<file path="src/rtl/eoc_pkg.sv">
// Shared register map and runtime-FSM state type for the end-of-core tohost unit.
package eoc_pkg;

  localparam logic [7:0] OFF_EXIT      = 8'h00;
  localparam logic [7:0] OFF_SIG_BEGIN = 8'h08;
  localparam logic [7:0] OFF_SIG_END   = 8'h10;
  localparam logic [7:0] OFF_RT_CTRL   = 8'h18;
  localparam logic [7:0] OFF_RUNTIME   = 8'h20;
  localparam logic [7:0] OFF_LIMIT     = 8'h28;

  typedef enum logic [1:0] {
    RT_IDLE    = 2'd0,
    RT_RUNNING = 2'd1,
    RT_DONE    = 2'd2
  } rt_state_e;

  // Replace only the bytes of old_word whose enable bit is set.
  function automatic logic [63:0] byte_merge(input logic [63:0] old_word,
                                             input logic [63:0] new_word,
                                             input logic [7:0]  be);
    logic [63:0] res;
    res = old_word;
    for (int b = 0; b < 8; b++) begin
      if (be[b]) res[b*8 +: 8] = new_word[b*8 +: 8];
    end
    return res;
  endfunction

endpackage

</file>
<file path="src/rtl/eoc_runtime_counter.sv">
// Runtime measurement FSM (IDLE/RUNNING/DONE) with a saturating 64-bit cycle counter.
module eoc_runtime_counter
  import eoc_pkg::*;
(
  input  logic        clk,
  input  logic        rst_n,
  input  logic        start,
  input  logic        stop_ctrl,
  input  logic        exit_stop,
  output rt_state_e   state,
  output logic [63:0] count,
  output logic        done
);

  rt_state_e   state_q, state_d;
  logic [63:0] count_q;
  logic        done_q;
  logic        stop;

  assign stop = stop_ctrl | exit_stop;

  always_comb begin
    state_d = state_q;
    if (start) begin
      state_d = RT_RUNNING;
    end else if (state_q == RT_RUNNING && stop) begin
      state_d = RT_DONE;
    end
  end

  always_ff @(posedge clk or negedge rst_n) begin
    if (!rst_n) begin
      state_q <= RT_IDLE;
      done_q  <= 1'b0;
    end else begin
      state_q <= state_d;
      done_q  <= (state_d == RT_DONE);
    end
  end

  // The stop cycle itself is not counted; a restart always wins over counting.
  always_ff @(posedge clk or negedge rst_n) begin
    if (!rst_n) begin
      count_q <= '0;
    end else if (start) begin
      count_q <= '0;
    end else if (state_q == RT_RUNNING && !stop && count_q != '1) begin
      count_q <= count_q + 64'd1;
    end
  end

  assign state = state_q;
  assign count = count_q;
  assign done  = done_q;

endmodule

</file>
<file path="src/rtl/eoc_tohost_unit.sv">
// Memory-mapped tohost/signature/runtime register window with a one-cycle response bus.
module eoc_tohost_unit
  import eoc_pkg::*;
#(
  parameter int unsigned AddrWidth = 64,
  parameter logic [63:0] BaseAddr  = 64'hD000_0000
) (
  input  logic                 clk_i,
  input  logic                 rst_ni,
  input  logic                 req_i,
  input  logic                 we_i,
  input  logic [AddrWidth-1:0] addr_i,
  input  logic [63:0]          wdata_i,
  input  logic [7:0]           be_i,
  output logic                 gnt_o,
  output logic                 rvalid_o,
  output logic [63:0]          rdata_o,
  output logic                 err_o,
  output logic [63:0]          exit_o,
  output logic [63:0]          sig_begin_o,
  output logic [63:0]          sig_end_o,
  output logic [63:0]          runtime_o,
  output logic                 runtime_valid_o
);

  localparam logic [AddrWidth-1:0] BASE  = AddrWidth'(BaseAddr);
  localparam logic [AddrWidth-1:0] LIMIT = AddrWidth'(OFF_LIMIT);

  logic [AddrWidth-1:0] offset;
  logic [7:0]           off8;
  logic                 acc_err;
  logic                 wr_ok;
  logic                 sel_exit, sel_sig_begin, sel_sig_end, sel_rt_ctrl;
  logic [63:0]          rd_data;

  logic [63:0] exit_q, sig_begin_q, sig_end_q;

  rt_state_e   rt_state;
  logic [63:0] rt_count;
  logic        rt_done;
  logic        rt_start, rt_stop_ctrl, rt_exit_stop;

  logic        vld_p1;
  logic        err_p1;
  logic [63:0] rdata_p1;

  assign gnt_o = req_i;

  // Addresses below the base wrap to a huge offset and fall out of range.
  assign offset  = addr_i - BASE;
  assign off8    = offset[7:0];
  assign acc_err = (offset >= LIMIT) || (addr_i[2:0] != 3'b000) ||
                   (we_i && off8 == OFF_RUNTIME);
  assign wr_ok   = req_i && we_i && !acc_err;

  assign sel_exit      = (off8 == OFF_EXIT);
  assign sel_sig_begin = (off8 == OFF_SIG_BEGIN);
  assign sel_sig_end   = (off8 == OFF_SIG_END);
  assign sel_rt_ctrl   = (off8 == OFF_RT_CTRL);

  assign rt_start     = wr_ok && sel_rt_ctrl && be_i[0] &&  wdata_i[0];
  assign rt_stop_ctrl = wr_ok && sel_rt_ctrl && be_i[0] && !wdata_i[0];
  assign rt_exit_stop = wr_ok && sel_exit && !exit_q[0] && be_i[0] && wdata_i[0];

  always_ff @(posedge clk_i or negedge rst_ni) begin
    if (!rst_ni) begin
      exit_q      <= '0;
      sig_begin_q <= '0;
      sig_end_q   <= '0;
    end else if (wr_ok) begin
      if (sel_exit && !exit_q[0]) exit_q      <= byte_merge(exit_q, wdata_i, be_i);
      if (sel_sig_begin)          sig_begin_q <= byte_merge(sig_begin_q, wdata_i, be_i);
      if (sel_sig_end)            sig_end_q   <= byte_merge(sig_end_q, wdata_i, be_i);
    end
  end

  eoc_runtime_counter u_runtime (
    .clk       (clk_i),
    .rst_n     (rst_ni),
    .start     (rt_start),
    .stop_ctrl (rt_stop_ctrl),
    .exit_stop (rt_exit_stop),
    .state     (rt_state),
    .count     (rt_count),
    .done      (rt_done)
  );

  always_comb begin
    rd_data = '0;
    case (off8)
      OFF_EXIT:      rd_data = exit_q;
      OFF_SIG_BEGIN: rd_data = sig_begin_q;
      OFF_SIG_END:   rd_data = sig_end_q;
      OFF_RT_CTRL:   rd_data = {62'b0, rt_state == RT_DONE, rt_state == RT_RUNNING};
      OFF_RUNTIME:   rd_data = rt_count;
      default:       rd_data = '0;
    endcase
  end

  // p0 -> p1: response registered one cycle after the grant
  always_ff @(posedge clk_i or negedge rst_ni) begin
    if (!rst_ni) begin
      vld_p1   <= 1'b0;
      err_p1   <= 1'b0;
      rdata_p1 <= '0;
    end else begin
      vld_p1   <= req_i;
      err_p1   <= req_i && acc_err;
      rdata_p1 <= (req_i && !we_i && !acc_err) ? rd_data : 64'd0;
    end
  end

  assign rvalid_o        = vld_p1;
  assign err_o           = err_p1;
  assign rdata_o         = rdata_p1;
  assign exit_o          = exit_q;
  assign sig_begin_o     = sig_begin_q;
  assign sig_end_o       = sig_end_q;
  assign runtime_o       = rt_count;
  assign runtime_valid_o = rt_done;

endmodule

</file>
<file path="config.mk">
export PLATFORM = asap7
export DESIGN_NAME = eoc_tohost_unit
export DESIGN_NICKNAME = d
export VERILOG_FILES = /design/src/rtl/eoc_pkg.sv /design/src/rtl/eoc_runtime_counter.sv /design/src/rtl/eoc_tohost_unit.sv
export SDC_FILE = /design/constraint.sdc
export NUM_CORES = 1
export LEC_CHECK = 0
export BUFFER_PORTS_ARGS = -buffer_cell BUFx2_ASAP7_75t_R
export CAP_MARGIN = 25
export CORE_MARGIN = 1
export CORE_UTILIZATION = 57
export CORNER = BC
export CTS_BUF_LIST = BUFx4_ASAP7_75t_R
export DETAILED_ROUTE_END_ITERATION = 10
export PLACE_DENSITY = 0.84
export SETUP_SLACK_MARGIN = 10.0
export SLEW_MARGIN = 20
export SYNTH_ARGS = -nofsm -noshare
export SYNTH_HDL_FRONTEND = slang
export SYNTH_SLANG_ARGS = --single-unit
</file>
<file path="constraint.sdc">
# times in ps, capacitances in fF
create_clock -name clk_i -period 404 [get_ports clk_i]
set_clock_uncertainty 15 [all_clocks]
set_input_delay 40.4 -clock clk_i [delete_from_list [all_inputs] [get_ports clk_i]]
set_output_delay 40.4 -clock clk_i [all_outputs]
set_load 3 [all_outputs]
</file>
Word-level counts from Yosys, hierarchy flattened
Cells that the tools add are included.

Register bits: 325. Bits of input ports: 140. Output and inout port bits: 324.

Add/subtract/negate cells: 2. $lt $le $gt $ge: 1. Equal/unequal tests: 8. Mux-type cells: 6. Bitwise logic cells: 1. Reductions and logical operators: 52.

Operator list (count): 64-bit one-hot mux with 5 select lines (1); 64-bit two-way mux (3); 3-bit AND reduction (24); 64-bit by 1-bit adder with 64-bit output (second input constant) (1); 64-bit by 6-bit greater-or-equal comparator with 1-bit output (second input constant) (1); 64-bit != test (second input constant) (1); 64-bit by 32-bit subtractor with 64-bit output (second input constant) (1); 1-bit logical AND (18); 8-bit by 5-bit equality test with 1-bit output (second input constant) (2); 8-bit by 4-bit equality test with 1-bit output (second input constant) (1); 8-bit by 6-bit equality test with 1-bit output (second input constant) (1); 8-bit logical NOT (1); 1-bit logical NOT (5); 2-bit equality test (second input constant) (2); 2-bit two-way mux (2); 3-bit nonzero test (1); 2-bit by 1-bit equality test with 1-bit output (second input constant) (1); 1-bit logical OR (2); 2-bit nonzero test (1); 1-bit OR (1).

Logic depth before layout (Yosys ltp)
Gate-level depths: netlist (run 1).

Word-level depth: 16. Mapped depth: 13.

By module
From an unflattened synthesis (run 1), not the netlist that was laid out.

Cell total of the unflattened synthesis: 1883. Area, all modules: 268.301 um2.

Modules (own cells, without submodules): eoc_tohost_unit (instances 1, cells an instance 1423, area each 207.444 um2, seq. area each 97.803 um2); eoc_runtime_counter (instances 1, cells an instance 460, area each 60.857 um2, seq. area each 25.398 um2).

Worst setup path before layout (run 1)
Ideal clock, no wire load.

Path type: in2reg. From: input addr_i[47]. To: register exit_q[13] (netlist: exit_o[13]). Library setup time: 14.6 ps. Data arrival time: 310.1 ps. Data required time: 374.4 ps. Path slack: 64.2 ps. Stages: 12. Path buffers: 4. Cell sequence: OR5x1 > OR4x1 > BUFx6f > OA31x2 > OR4x1 > OR5x1 > BUFx6f > OR4x1 > BUFx6f > BUFx12f > NAND2x1 > OA21x2.

Cells in the longest elaborated chain, start to end: 7.

RTL lines: start, declared (line eoc_tohost_unit.sv:12) `input logic [AddrWidth-1:0] addr_i,`; 64-bit by 32-bit subtractor with 64-bit output (line eoc_tohost_unit.sv:50) `assign offset = addr_i - BASE;`; 64-bit by 6-bit greater-or-equal comparator with 1-bit output (line eoc_tohost_unit.sv:52) `assign acc_err = (offset >= LIMIT) || (addr_i[2:0] != 3'b000) ||`; 1-bit logical OR (2 in a row) (line eoc_tohost_unit.sv:52); 1-bit logical NOT (line eoc_tohost_unit.sv:54) `assign wr_ok = req_i && we_i && !acc_err;`; 1-bit logical AND (line eoc_tohost_unit.sv:54); 3-bit AND reduction (no line); end signal, assigned (line eoc_tohost_unit.sv:71) `if (sel_exit && !exit_q[0]) exit_q <= byte_merge(exit_q, wdata_i, be_i);`; end, declared (line eoc_tohost_unit.sv:36) `logic [63:0] exit_q, sig_begin_q, sig_end_q;`.

Every way passes these cells. A chain may end at the register's enable or synchronous reset.

Worst setup path in the final report (run 1)
From: register u_runtime.count_q[1] (netlist: u_runtime.count[1]). To: register u_runtime.count_q[21] (netlist: u_runtime.count[21]).

Cells in the longest elaborated chain, start to end: 3. Elaborated cells on any way between the ends: 6. Classes of those cells: add/sub (1); eq/ne (1); mux (2); reduce/logical (2).

RTL lines: start, declared (line eoc_runtime_counter.sv:16) `logic [63:0] count_q;`; start signal, assigned (line eoc_runtime_counter.sv:48) `count_q <= count_q + 64'd1;`; 64-bit by 1-bit adder with 64-bit output or 64-bit != test (tied branches) (line eoc_runtime_counter.sv:48, eoc_runtime_counter.sv:47); 64-bit two-way mux or 1-bit logical AND (tied branches) (line eoc_runtime_counter.sv:47) `end else if (state_q == RT_RUNNING && !stop && count_q != '1) begin`; 64-bit two-way mux or 2-bit nonzero test (tied branches).

Parallel ways exist; a longest one is shown, timed or not. The select of a mux whose other input is x is not followed.

==> results of run 1 <==
routing by layer:
layer  up-vias  part of all wire  global-route usage
M5           6             0.041             0.04097
M2       12190              0.28              0.3668
M3        2501              0.50              0.3481
M4         384              0.18             0.06371
M6           0           0.00078                   0
M1        8024                 -                   -
M7           -                 0                   0
critical path: stages (launching register included):
cell	delay, ps
DFFASRHQNx1	58
OR4x1	41
OR4x1	45
NOR3x1	16
AND2x2	24
AOI21x1	37
BUFx3	34
AND5x1	26
AO21x1	15
OA211x2	25
layout by cell type (no fill, tap or decap), drive strengths merged:
cell       count
AO221          2
OR4           71
AND3          39
OA31           2
NAND2        103
OAI21          9
TIEHI        325
NOR3          14
BUF          854
DFFASRHQN    325
OR2           27
AND5          12
OA22           3
OA21         270
AOI211        12
AO32           1
AO22           3
NOR2         101
XNOR2          5
OA222         63
AND4          15
OR3          177
AND2          20
OA211         30
AO21          34
OR5           24
AOI21          7
INV          360
cell type report:
type                            count  area [um^2]  area share
Clock buffer                       74        7.552     0.02274
Clock inverter                      6       0.3499    0.001054
Inverter                          354        15.50     0.04667
Multi-Input combinational cell   1044        108.2      0.3259
Sequential cell                   325        123.2      0.3710
Tap cell                          156        4.549     0.01370
Tie cell                          325        14.22     0.04281
Timing Repair Buffer              780        58.50      0.1762
how the worst max path moves through the flow:
stage                            start                  end  slack (ps)  cells after the start
finish              u_runtime.count[1]  u_runtime.count[21]          55                      9
global route        u_runtime.count[1]  u_runtime.count[15]          44                      9
CTS                 u_runtime.count[1]  u_runtime.count[21]          59                      9
detailed placement          addr_i[44]        sig_end_o[35]          10                     11
global placement            addr_i[48]        sig_end_o[61]          15                     12
floorplan                   addr_i[47]           exit_o[13]          64                     12
flip-flops by register name (all words and copies together), names as in the netlist:
name / cells
sig_end_o: 64
sig_begin_o: 64
exit_o: 64
u_runtime.count: 64
u_runtime.done: 1
rvalid_o: 1
err_o: 1
rdata_o: 64
u_runtime.state: 2
cells by family after synthesis:
group	Yosys count
compound gates	436
flops	325
other cells	1
simple gates	603
buf+inv	455
xor+xnor	5
report_power, final:
| group | internal (mW) | leakage (nW) | switching [mW] |
|---|---|---|---|
| Combinational | 0.0735 | 155 | 0.107 |
| Clock | 0.435 | 5.83 | 0.425 |
| Sequential | 0.754 | 34.9 | 0.000109 |
through the flow:
step	utilization	setup slack (ps)	power, mW
6_report	0.7449	55.17	1.795
5_1_grt	0.7449	44.37	1.841
4_1_cts	0.7438	59.20	1.785
3_5_place_dp	0.6843	9.595	0.9068
3_3_place_gp	0.6843	14.95	0.9053
2_1_floorplan	-	64.23	0.8290
==> flow_summary.toml, run 1 <==
[run_status]
status = "completed"

[pwr]
leakagePower_nw = 195.7
powerDensity_mw_per_mm2 = 5405
vdd_drop_max_mv = 3.998

[clock_network]
cts_tree = "built"
numCtsBuffers = 54
holdBufCountCts = 255
htree_levels = 2
cts_setup_buffers = 0
cts.sinks = 325
worstSkewPairLatency_ps = 76
cts_buffer_depth = 3
cts.clk_slew.worst_paths_ps = 13
postCtsResizedCells = 0
cts_root_buffer = "BUFx4"

[worst_setup_path]
required_ps = 458
end_kind = "register"
critPathKind = "reg -> reg"
arrival_ps = 403
worstReg2RegEnd = "u_runtime.count[21]"
r2r_cells = 9
reg2reg_slack_ps = 55
start_kind = "register"
crit_fanout = 15
r2r-start = "u_runtime.count[1]"

[placement]
dp.cells = 2722
placed_cell_area_um2 = 305.1
dp_hpwl_um = 5449
gp_congestion = 0.6297
numPortBuffers = 463

[sta]
fin_crit_ps = 348.8
max_slew_margin = 0.2975
hold_viol_final = 0
rsz0062_at_grt = "no"
finalCritPeriodShare = 0.8634
finalSetupTns_ps = 0
worst_slew_pin_slew_ps = 224.8
whs_ps = 3.481
fmaxAchievable_mhz = 2867
finalSetupViolCount = 0
drv_slew = 0

[layout]
drive_above_1_share = 0.4450
final_nets = 3024
diodes = 0
n_fill_cell = 1994
fin_area_um2 = 332.1
stdcell_count = 3064
area_growth_pct = 29.38

[logic_synthesis]
ys_ff_latch = 325
synth_comb_area_leader = "simple AND/OR/NAND/NOR gates"
ys_async_sr_fraction = 1.000
ys_warn_count = 1
synthSimpleGateAreaFrac = 0.2206
postSynthAreaPerCell_um2 = 0.1406
synth_xor_area_frac = 0.003124
synthCells = 1825
ys_seq_area_frac = 0.4800
synth_fa_ha_area_frac = 0
synthDistinctLibCells = 36
synth_compound_area_frac = 0.1975
ys.flop_type = "DFFASRHQNx1"
synth_area_um2 = 256.7
synth_most_common_cell = "INVx1"
yosysTopAreaCell = "DFFASRHQNx1"
synth.area.top_cells = "DFFASRHQNx1 48%, OA21x2 11%, OR3x1 6.0%, INVx1 6.0%, OA222x2 4.3%"
synth.top_cells.by_count = "353 x INVx1, 325 x DFFASRHQNx1, 270 x OA21x2"
yosys.area.top_type_share = 0.4800

[die]
start_util = 0.5757
die_area_um2 = 539.2
die_h_um = 23.22
die_w_um = 23.22
core.rowCount = 78
core-area_um2 = 445.8
io_pins = 464

[drt]
viasPerCell = 7.542
first_pass_iters = 4
m2_length_um = 2157
wl_per_cell_um = 2.496
totalWireLength_um = 7649
detail-route-antenna-nets = 0
num_vias = 23110
drtIter0Drc = 729
wl_m3_um = 3814
wl_m4_um = 1353
drc = 0

[global_route]
grt_pass1_vias = 20960
track_usage = 0.1668
grt_pass1_wl_um = 11430
overflow = 0
grt_max_degree = 65

[worst_hold_path]
min_path_type = "in -> async"

[run]
cap_viol_max_count = 0
Power figures use the tool's default switching activity.
==> run 2, diff against run 1 <==
CORE_UTILIZATION = 51   (was 57)
PLACE_DENSITY = 0.8   (was 0.84)
clock period = 300 ps   (was 404 ps; I/O delays follow)
==> run 2 against run 1 <==
Worst hold slack better by 0.61 ps. Critical path depth is 3 higher. Utilization is 1.1 points lower. Critical endpoint is now exit_o[23]. Clock-buffer cell count is 6 higher. Register-to-register slack worse by 46 ps.
==> flow_summary.toml, run 2 (synthesized netlist as in run 1, its figures left out) <==
[global_route]
grt_max_degree = 80
grt_pass1_vias = 22720
track_usage = 0.1642
overflow = 0
grt_pass1_wl_um = 12330

[pwr]
switchingPower_mw = 0.7743
vdd_drop_max_mv = 3.125
p_int_mw = 1.799
pwr-share-comb = 0.119
p_clk_frac = 0.487
powerDensity_mw_per_mm2 = 7086
switching_share = 0.3009
p_total_mw = 2.574
pwr-share-seq = 0.394
leakagePower_nw = 228.5

[run]
cap_viol_max_count = 0

[worst_setup_path]
crit_fanout = 14
end_kind = "register"
critPathKind = "in -> reg"
reg2reg_slack_ps = 9
arrival_ps = 338
required_ps = 346
r2r-start = "u_runtime.count[8]"
start_kind = "primary input"
worstReg2RegEnd = "u_runtime.count[57]"
r2r_cells = 8

[placement]
numPortBuffers = 463
dp.cells = 2874
dp_hpwl_um = 5775
placed_cell_area_um2 = 326.0
gp_congestion = 0.6165

[drt]
num_vias = 24910
first_pass_iters = 6
wl_per_cell_um = 2.516
viasPerCell = 7.484
drc = 0
drtIter0Drc = 593
detail-route-antenna-nets = 0
totalWireLength_um = 8376

[sta]
finalSetupViolCount = 0
fin_crit_ps = 292.0
finalCritPeriodShare = 0.9733
drv_slew = 0
finalSetupTns_ps = 0
hold_viol_final = 0
fmaxAchievable_mhz = 3425
rsz0062_at_grt = "yes"
max_slew_margin = 0.4263
worst_slew_pin_slew_ps = 183.6

[layout]
final_util = 0.7337
final_cell_mix = "805 x BUFx2, 352 x INVx1, 325 x DFFASRHQNx1, 325 x TIEHIx1, 270 x OA21x2"
final_common_cell = "BUFx2"
area_growth_pct = 41.50
fin_area_um2 = 363.2
drive_above_1_share = 0.5226
seq_area_um2 = 123.2
final_nets = 3270
stdcell_count = 3329
n_fill_cell = 2213
multiInputGateArea_um2 = 114.5
diodes = 0

[die]
core-area_um2 = 495.0
die_h_um = 24.43
core.rowCount = 82
io_pins = 464
die_area_um2 = 597.0
die_w_um = 24.43
start_util = 0.5186

[clock_network]
cts.clk_slew.worst_paths_ps = 13
htree_levels = 2
numCtsBuffers = 54
worstSkewPairLatency_ps = 78
cts_root_buffer = "BUFx4"
cts_buffer_depth = 3
cts.sinks = 325
cts_tree = "built"

[worst_hold_path]
min_path_type = "in -> reg"
holdPathEnd = "rvalid_o"
hold_start = "req_i"
min_path_cells = 5

[run_status]
status = "completed"
run 2: cell count changes in the layout (fill, tap and decap cells not counted), sizes merged:
cell  change
BUF     +251
OR3       +1
INV       +5
run 2: worst max path at each step:
stage,start,to,slack [ps],depth (start not counted)
2_1_floorplan,addr_i[41],exit_o[13],-23,13
3_3_place_gp,addr_i[47],rdata_o[45],-63,11
3_5_place_dp,addr_i[47],rdata_o[45],-69,11
4_1_cts,u_runtime.count[0],u_runtime.count[28],9,11
5_1_grt,u_runtime.count[3],u_runtime.count[28],2,11
6_report,addr_i[47],exit_o[23],8,12
run 2: final cells by class:
type	count	share of cell area
inverters	354	0.04272
flip-flops and latches	325	0.3392
repair buffers	1025	0.2261
clock inverters	11	0.001807
well taps	164	0.01317
tie cells	325	0.03914
multi-input cells	1045	0.3154
clock buffers	80	0.02248
run 2: per-stage QoR:
| stage | hold WS [ps] | setup slack [ps] |
|---|---|---|
| finish | 4.087 | 7.996 |
| floorplan | -1.904 | -23.18 |
| CTS | 0.1047 | 9.123 |
| global placement | 18.00 | -62.60 |
| detailed placement | 18.97 | -68.53 |
| global route | 0.07191 | 2.277 |
run 2: what timing repair did:
item                                   in CTS  in global routing
endpoints found under the hold margin     493                  1
gates cloned                                0                  5
pin swaps                                   7                 18
setup buffers                               8                 10
hold buffers                              340                  1
setup endpoints to repair                  23                150
gates resized for setup                     6                 18
run 2: metal layers:
layer | global-route usage | routed length [um] | share of wire
M2 | 0.3416 | 2326 | 0.28
M3 | 0.3502 | 4170 | 0.50
M4 | 0.06568 | 1444 | 0.17
M5 | 0.04716 | 433 | 0.052
M6 | 0 | 1 | 0.00012
M7 | 0 | 0 | 0
run 2: power by group through the flow:
stage,logic (mW),registers (mW),clock network [mW]
final,0.307,1.01,1.25
after global routing,0.319,1.01,1.30
after CTS,0.297,1.01,1.24
after detailed placement,0.201,1.04,0
after global placement,0.199,1.04,0
after floorplan,0.0768,1.04,0
run 2: critical path, cell delays in order:
cell     delay [ps]
BUFx2            12
OR5x1            38
OR4x2            35
BUFx6f           15
OR3x1            22
AO221x1          22
OR5x1            47
BUFx3            28
OR4x1            31
BUFx6f           20
NAND2x1          11
OA21x2           17
==> run 3, diff against run 2 <==
PLACE_DENSITY = default   (was 0.8)
PLACE_DENSITY_LB_ADDON = 0.2   (was default)
==> run 3 against run 2 <==
First-iteration DRC count fell by 15%. Non-clock buffer count fell by 25. Global-route usage fell by 0.38 points. Clock power fell by 4%. Critical endpoint is now u_runtime.count[29]. Routed wire length fell by 3.4%. Critical path depth did not move. Final area fell by 0.97%. Highest routed layer is now M7. Power fell by 2.8%. Via count fell by 3.6%. Register-to-register slack barely moved. Largest cell class unchanged. Utilization fell by 0.71 points. Maximum frequency fell by 1.3%.
==> flow_summary.toml, run 3 (synthesized netlist as in run 1, its figures left out) <==
[clock_network]
cts_tree = "built"
numCtsBuffers = 55
cts_buffer_depth = 3
htree_levels = 2
cts_root_buffer = "BUFx4"
worstSkewPairLatency_ps = 78
cts.clk_slew.worst_paths_ps = 13
cts.sinks = 325

[layout]
fin_area_um2 = 359.6
drive_above_1_share = 0.5188
final_common_cell = "BUFx2"
area_growth_pct = 40.12
diodes = 0
final_nets = 3245
final_cell_mix = "804 x BUFx2, 353 x INVx1, 325 x DFFASRHQNx1, 325 x TIEHIx1, 270 x OA21x2"
n_fill_cell = 2389

[run_status]
status = "completed"

[sta]
fmaxAchievable_mhz = 3380
worst_slew_pin_slew_ps = 193.2
fin_crit_ps = 295.9
layout_setup_ws_ps = 4.117
hold_viol_final = 0
drv_slew = 0
finalSetupTns_ps = 0
finalSetupViolCount = 0
max_slew_margin = 0.3962
finalCritPeriodShare = 0.9863
rsz0062_at_grt = "yes"

[global_route]
grt_max_degree = 65
grt_pass1_wl_um = 12060
grt_pass1_vias = 22400
overflow = 0
track_usage = 0.1604

[die]
die_area_um2 = 597.0
start_util = 0.5186
die_w_um = 24.43
io_pins = 464
die_h_um = 24.43
core.rowCount = 82
core-area_um2 = 495.0

[pwr]
leakagePower_nw = 224.8
vdd_drop_max_mv = 3.354
powerDensity_mw_per_mm2 = 6957

[worst_setup_path]
worstReg2RegEnd = "u_runtime.count[28]"
critPathKind = "in -> reg"
start_kind = "primary input"
r2r_cells = 11
cpMaxStageDelayCell = "OR5x1"
path_cells = "BUFx2 > OA211x2 > BUFx6f > OR4x1 > OA21x2 > OR5x1 > OR5x1 > OR3x2 > BUFx6f > AND3x1 > BUFx3 > NOR3x1"
crit_fanout = 26
slowest_delay_ps = 37
required_ps = 345
crit_start = "addr_i[31]"
r2r-start = "u_runtime.count[0]"
end_kind = "register"
arrival_ps = 341
reg2reg_slack_ps = 8

[drt]
num_vias = 24030
first_pass_iters = 6
viasPerCell = 7.294
detail-route-antenna-nets = 0
totalWireLength_um = 8095
wl_per_cell_um = 2.457
drc = 0
drtIter0Drc = 505

[placement]
numPortBuffers = 463
placed_cell_area_um2 = 323.6
dp_hpwl_um = 5763
gp_congestion = 0.5941
dp_slack_ps = -66.64

[run]
cap_viol_max_count = 0

[worst_hold_path]
min_path_cells = 7
min_path_type = "in -> reg"
hold_start = "be_i[5]"
holdPathEnd = "exit_o[47]"
==> run 3: changes by cell type in the layout (fill, tap and decap cells not counted), sizes merged <==
cell | before | now
BUF | 1105 | 1079
OR3 | 178 | 177
INV | 365 | 357
==> run 3: how the worst max path moves through the flow <==
stage                               end  slack (ps)  cells after the start
floorplan                    exit_o[13]         -23                     13
detailed placement           rdata_o[9]         -67                     11
CTS                 u_runtime.count[38]           7                      8
global placement             rdata_o[9]         -62                     11
global route        u_runtime.count[28]         0.7                     11
finish              u_runtime.count[29]           4                     12
==> run 3: metal layers <==
metal / track usage / routed length (um)
M7: 0.001040 / 6
M6: 0.0002106 / 1
M5: 0.04915 / 404
M4: 0.06162 / 1326
M3: 0.3334 / 3943
M2: 0.3431 / 2413
==> run 3: area by class of cell <==
class | instances | area, um^2 | share of cell area
clock buffer | 79 | 8.063 | 0.02242
inverter | 354 | 15.50 | 0.04309
tap | 164 | 4.782 | 0.01330
sequential | 325 | 123.2 | 0.3426
multi-input combinational | 1044 | 114.9 | 0.3196
tie | 325 | 14.22 | 0.03953
clock inverter | 3 | 0.1895 | 0.0005270
timing repair buffer | 1000 | 78.76 | 0.2190
==> run 3: timing repair <==
item,CTS,global route
setup endpoints to repair,45,112
gates resized for setup,9,26
endpoints found under the hold margin,522,3
pin swaps,12,27
hold buffers,338,3
setup buffers,3,6
gates cloned,2,1
==> run 3: where the power goes <==
| group | switching [mW] | total (mW) | internal, mW |
|---|---|---|---|
| Combinational | 0.156 | 0.289 | 0.132 |
| Sequential | 0.000161 | 1.02 | 1.01 |
| Clock | 0.575 | 1.20 | 0.623 |
| Total | 0.731 | 2.50 | 1.77 |
==> run 3: metrics by stage <==
stage / utilization / total power [mW] / hold slack (ps) / cells
finish: 0.7266 / 2.502 / 4.405 / 3294
CTS: 0.7222 / 2.490 / 0.3211 / 3284
global route: 0.7266 / 2.573 / 0.6126 / 3294
floorplan: - / 1.117 / -1.904 / 2149
global placement: 0.6537 / 1.239 / 18.49 / 2859
detailed placement: 0.6537 / 1.241 / 18.14 / 2859
==> run 3: critical path: cells and delay by family <==
| kind | cells | cell delay, ps |
|---|---|---|
| simple gates | 6 | 168 |
| buf+inv | 4 | 66 |
| compound gates | 2 | 55 |
